### src/rtl/sw_pkg.sv
// rtl/sw_pkg.sv - shared constants for the multi-channel switch front end
package sw_pkg;

  localparam int EDGE_FALL = 0;
  localparam int EDGE_RISE = 1;
  localparam int EDGE_BOTH = 2;

  localparam int DEBOUNCE_10MS_25MHZ = 250000;

endpackage

### src/rtl/switch_debounce_ch.sv
// rtl/switch_debounce_ch.sv - one channel: 2-flop synchroniser, debounce filter, selected-edge detect
module switch_debounce_ch
  import sw_pkg::*;
#(
  parameter int DEBOUNCE_LIMIT = DEBOUNCE_10MS_25MHZ,
  parameter int EDGE_MODE      = EDGE_FALL
) (
  input  logic i_Clk,
  input  logic i_Rst_L,
  input  logic i_Switch,
  output logic o_Level,
  output logic o_Edge
);

  localparam int CW = $clog2(DEBOUNCE_LIMIT);
  localparam logic [CW-1:0] LAST = CW'(DEBOUNCE_LIMIT - 1);

  logic          sync_1;
  logic          sync_2;
  logic          prev_level;
  logic [CW-1:0] stable_cnt;
  logic          rise;
  logic          fall;

  always_ff @(posedge i_Clk or negedge i_Rst_L) begin
    if (!i_Rst_L) begin
      sync_1     <= 1'b0;
      sync_2     <= 1'b0;
      o_Level    <= 1'b0;
      prev_level <= 1'b0;
      stable_cnt <= '0;
    end else begin
      sync_1     <= i_Switch;
      sync_2     <= sync_1;
      prev_level <= o_Level;
      // Any sample that agrees with the accepted level restarts the stability window.
      if (sync_2 == o_Level) begin
        stable_cnt <= '0;
      end else if (stable_cnt == LAST) begin
        o_Level    <= sync_2;
        stable_cnt <= '0;
      end else begin
        stable_cnt <= stable_cnt + 1'b1;
      end
    end
  end

  assign rise = o_Level & ~prev_level;
  assign fall = ~o_Level & prev_level;

  always_comb begin
    o_Edge = 1'b0;
    case (EDGE_MODE)
      EDGE_FALL: o_Edge = fall;
      EDGE_RISE: o_Edge = rise;
      EDGE_BOTH: o_Edge = rise | fall;
      default:   o_Edge = 1'b0;
    endcase
  end

endmodule

### src/rtl/multi_switch_edge_toggle.sv
// rtl/multi_switch_edge_toggle.sv - N-channel debounced switch front end with toggle, pulse and event count
module multi_switch_edge_toggle
  import sw_pkg::*;
#(
  parameter int NUM_CH         = 4,
  parameter int DEBOUNCE_LIMIT = DEBOUNCE_10MS_25MHZ,
  parameter int EDGE_MODE      = EDGE_FALL,
  parameter int CNT_W          = 8
) (
  input  logic                      i_Clk,
  input  logic                      i_Rst_L,
  input  logic [NUM_CH-1:0]         i_Switch,
  input  logic [NUM_CH-1:0]         i_Clear,
  output logic [NUM_CH-1:0]         o_Level,
  output logic [NUM_CH-1:0]         o_Toggle,
  output logic [NUM_CH-1:0]         o_Pulse,
  output logic [NUM_CH*CNT_W-1:0]   o_Count,
  output logic                      o_Any
);

  if (EDGE_MODE > EDGE_BOTH || DEBOUNCE_LIMIT < 2 || NUM_CH < 1 || NUM_CH > 8) begin : g_bad_param
    $error("multi_switch_edge_toggle: illegal EDGE_MODE, DEBOUNCE_LIMIT or NUM_CH");
  end

  logic [NUM_CH-1:0] sel_edge;

  for (genvar k = 0; k < NUM_CH; k++) begin : g_ch
    switch_debounce_ch #(
      .DEBOUNCE_LIMIT (DEBOUNCE_LIMIT),
      .EDGE_MODE      (EDGE_MODE)
    ) u_ch (
      .i_Clk    (i_Clk),
      .i_Rst_L  (i_Rst_L),
      .i_Switch (i_Switch[k]),
      .o_Level  (o_Level[k]),
      .o_Edge   (sel_edge[k])
    );
  end

  // Pulse, toggle, count and o_Any all update on the same edge; clear beats a coincident edge.
  always_ff @(posedge i_Clk or negedge i_Rst_L) begin
    if (!i_Rst_L) begin
      o_Pulse  <= '0;
      o_Toggle <= '0;
      o_Count  <= '0;
      o_Any    <= 1'b0;
    end else begin
      o_Pulse <= sel_edge;
      o_Any   <= |sel_edge;
      for (int k = 0; k < NUM_CH; k++) begin
        if (i_Clear[k]) begin
          o_Toggle[k]                <= 1'b0;
          o_Count[k*CNT_W +: CNT_W]  <= '0;
        end else if (sel_edge[k]) begin
          o_Toggle[k]                <= ~o_Toggle[k];
          o_Count[k*CNT_W +: CNT_W]  <= o_Count[k*CNT_W +: CNT_W] + 1'b1;
        end
      end
    end
  end

endmodule

### config.mk
export PLATFORM = ihp-sg13g2
export DESIGN_NAME = multi_switch_edge_toggle
export DESIGN_NICKNAME = d
export VERILOG_FILES = /design/src/rtl/sw_pkg.sv /design/src/rtl/switch_debounce_ch.sv /design/src/rtl/multi_switch_edge_toggle.sv
export SDC_FILE = /design/constraint.sdc
export NUM_CORES = 1
export LEC_CHECK = 0
export BUFFER_PORTS_ARGS = -buffer_cell sg13g2_buf_2
export CAP_MARGIN = 20
export CORE_UTILIZATION = 45
export DETAILED_ROUTE_END_ITERATION = 10
export GPL_TIMING_DRIVEN = 0
export PLACE_DENSITY = 0.71
export SETUP_SLACK_MARGIN = 0.5
export SYNTH_ARGS = -nofsm -noshare
export SYNTH_HDL_FRONTEND = slang
export SYNTH_HIERARCHICAL = 1
export SYNTH_SLANG_ARGS = --single-unit
### constraint.sdc
create_clock -name i_Clk -period 2 [get_ports i_Clk]
set_input_delay 0 -clock i_Clk [delete_from_list [all_inputs] [get_ports i_Clk]]
set_output_delay 0 -clock i_Clk [all_outputs]
set_load 0.02 [all_outputs]
==> flow_metrics.env <==
export IMPL_status="finished, violations left"
export IMPL_violations="max-fanout violations"
export IMPL_numCtsBuffers=49
export IMPL_drv_fanout=1
export IMPL_wl_um=17800
export IMPL_fin_ws_ns=0.661
export IMPL_die_area_sq_mm=0.0363
export IMPL_dp_hpwl_um=12600
export IMPL_multi_input_area_sq_mm=0.00429
export IMPL_drt_wirelength_per_cell_um=24.6
export IMPL_drt_first_pass_iters=4
export IMPL_relSlewSlack_pct=82.9
export IMPL_place_inst=667
export IMPL_cp_data_required_time_ns=2.23
export IMPL_wl_metal4_um=342
export IMPL_arrival_ns=1.57
export IMPL_fin_nets=736
export IMPL_nWellTaps=0
export IMPL_die_w_um=190
export IMPL_grt_ovfl_total=0
export IMPL_max_freq_mhz=747
export IMPL_path_buf_inv=2
export IMPL_max_stage_delay_ns=0.31
export IMPL_grt_max_degree=17
export IMPL_dr_wl_metal3_um=7720
export IMPL_cp_cell_sequence="nor2b_1 > nand4_1 > buf_4 > buf_1 > or3_1 > a21oi_1"
export IMPL_drt_iter0_drc=258
export IMPL_clock_sinks=129
export IMPL_ant_nets=0
export IMPL_clk_latency_ns=0.36
export IMPL_boundaryPins=55
export IMPL_vias=4559
export IMPL_cts_max_level=5
export IMPL_path_clk_slew_ns=0.02
export IMPL_num_fill_cells=1210
export IMPL_tns_ns=0
export IMPL_whs_ns=0.00114
export IMPL_mostFrequentLayoutCells="dfrbpq_1 (129), nor2_1 (96), xnor2_1 (56), buf_2 (54), nand2_1 (46)"
export IMPL_critPathCaptureType="flip-flop"
export IMPL_worst_pin_slew_ns=0.430
export IMPL_drc=0
export IMPL_fin_skew_ns=0.00571
export IMPL_critPathLaunchType="flip-flop"
export IMPL_cp_max_fo=8
export IMPL_yosysSeqAreaShare_pct=58.1
export IMPL_r2r_setup_slack_ns=0.66
export IMPL_p_comb_share_pct=1.5
export IMPL_hp_class="input pin to async pin"
export IMPL_clock_tree_buffer_depth=3
export IMPL_r2r_end="o_Count[5]$_DFFE_PN0P_"
export IMPL_grt_setup_unrepaired="false"
export IMPL_rr_worst_depth=6
export IMPL_drive_gt1_share_pct=15.6
export IMPL_gp_congestion=0.451
export IMPL_initial_core_util_pct=46.4
export IMPL_final_core_util_pct=56.5
export IMPL_cts_tree="built"
export IMPL_hold_viol_final=0
export IMPL_min_period_ns=1.34
export IMPL_synth_seq_cells=129
export IMPL_final_common_cell="dfrbpq_1"
export IMPL_core_area_sq_mm=0.0234
export IMPL_switchingPower_mw=1.02
export IMPL_final_area_sq_mm=0.0132
export IMPL_netlist_instances=580
export IMPL_avgSynthCellArea_sq_um=18.7
export IMPL_internal_power_mw=5.92
export IMPL_swShare_pct=14.7
export IMPL_grt_pass1_wl_um=29600
export IMPL_synth_cell_type_count=23
export IMPL_yosys_warnings=7
export IMPL_viasPerCell=6.29
export IMPL_p_per_area_mw_per_mm2=524
export IMPL_area_delta_synth_final_pct=21.8
export IMPL_setup_viol=0
export IMPL_syn_area_sq_mm=0.0109
export IMPL_postCtsSetupRepairBufs=0
export IMPL_wl_metal2_um=9750
export IMPL_path_class="flip-flop to flip-flop"
export IMPL_p_total_mw=6.94
export IMPL_drv_slew=0
export IMPL_grtUsageTotal_pct=6.85
export IMPL_p_clk_share_pct=47.5
export IMPL_rows=40
export IMPL_io_buffers=50
export IMPL_finalCritPeriodShare_pct=66.9
export IMPL_dpl_worst_slack_ns=0.563
export IMPL_final_seq_area_sq_mm=0.00632
export IMPL_cts_root_buf="buf_8"
export IMPL_final_cells=725
export IMPL_reg2reg_from="g_ch[0].u_ch/o_Level$_DFFE_PN0P_"
export IMPL_path_delay_family="simple AND/OR/NAND/NOR gates"
export IMPL_place_area_sq_mm=0.0116
export IMPL_grt_pass1_vias=4725
export IMPL_p_seq_share_pct=51.0
export IMPL_fp_dieH_um=190
export IMPL_critPathSlowestCell="nor2b_1"
export IMPL_antenna_found_initial=0
export IMPL_ir_drop_v=0.00580
export IMPL_synth_net_count=590
export IMPL_cap_violations=0
export IMPL_antennaDiodeCount=0
export IMPL_p_leak_nw=728
## registers in the layout (all words and copies together), names as in the netlist
signal                count
o_Pulse                   4
o_Any                     1
g_ch.u_ch/stable_cnt     72
o_Count                  32
g_ch.u_ch/o_Level         4
o_Toggle                  4
g_ch.u_ch/sync_1          4
g_ch.u_ch/sync_2          4
g_ch.u_ch/prev_level      4
## power groups by stage
| stage | Clock (mW) | Combinational [mW] | Sequential (mW) |
|---|---|---|---|
| 6_report | 3.30 | 0.101 | 3.54 |
| 5_1_grt | 3.46 | 0.114 | 3.54 |
| 4_1_cts | 3.33 | 0.104 | 3.54 |
| 3_5_place_dp | 0 | 0.0938 | 3.56 |
| 3_3_place_gp | 0 | 0.0749 | 3.57 |
| 2_1_floorplan | 0 | 0.0325 | 3.56 |
## synth_stat cells
cell type	number	share of area (%)
dfrbpq_1	129	58
nor2_1	96	6.4
xnor2_1	56	7.5
nand2_1	46	3.1
o21ai_1	32	2.7
nand4_1	28	2.8
xor2_1	24	3.2
a21oi_1	22	1.8
inv_1	20	1.0
or3_1	18	2.1
nand3_1	16	1.3
nor4_1	16	1.6
nor2b_1	14	1.2
or4_1	14	1.9
nor3_1	12	1.0
and4_1	8	1.1
buf_1	8	0.53
a21oi_2	4	0.53
buf_2	4	0.33
buf_4	4	0.53
mux2_1	4	0.67
nand3b_1	4	0.47
or4_2	1	0.15
## area by class of cell
| cell class | count | share of cell area (%) |
|---|---|---|
| Sequential cell | 129 | 47.8 |
| Multi-Input combinational cell | 415 | 32.4 |
| Clock buffer | 49 | 11.4 |
| Timing Repair Buffer | 95 | 6.44 |
| Buffer | 16 | 1.15 |
| Inverter | 20 | 0.823 |
| Clock inverter | 1 | 0.0411 |
## worst max path at each step
stage	endpoint	depth (start not counted)	from	slack, ns
after floorplan	g_ch[0].u_ch/stable_cnt[16]$_DFF_PN0_	5	g_ch[0].u_ch/stable_cnt[0]$_DFF_PN0_	0.96
after global placement	g_ch[0].u_ch/stable_cnt[12]$_DFF_PN0_	1	i_Rst_L	0.20
after global routing	o_Count[5]$_DFFE_PN0P_	6	g_ch[0].u_ch/o_Level$_DFFE_PN0P_	0.53
after CTS	o_Count[14]$_DFFE_PN0P_	6	g_ch[1].u_ch/o_Level$_DFFE_PN0P_	0.53
final	o_Count[5]$_DFFE_PN0P_	6	g_ch[0].u_ch/o_Level$_DFFE_PN0P_	0.66
after detailed placement	o_Count[14]$_DFFE_PN0P_	6	g_ch[1].u_ch/o_Level$_DFFE_PN0P_	0.56
## per-layer routing
layer	global-route usage (%)	part of all wire, %
Metal2	17.9	55
Metal3	10.3	43
Metal4	0.0369	1.9
Metal5	0	0
## cells by family (layout without fill, tap and decap cells)
kind of cell,after synthesis,count (layout),synth area share (%)
AND/OR/NAND/NOR,273,273,23.1
flip-flops,129,129,58.1
XOR/XNOR,80,80,10.7
AO/OA/AOI/OAI,58,58,5.04
buffers and inverters,36,181,2.40
multiplexers,4,4,0.668
## timing repair
action	in CTS	in global routing
gates resized for setup	0	1
setup endpoints to repair	0	5
hold buffers	8	0
endpoints found under the hold margin	38	0
No activity file was read; power rests on OpenSTA's default activity.
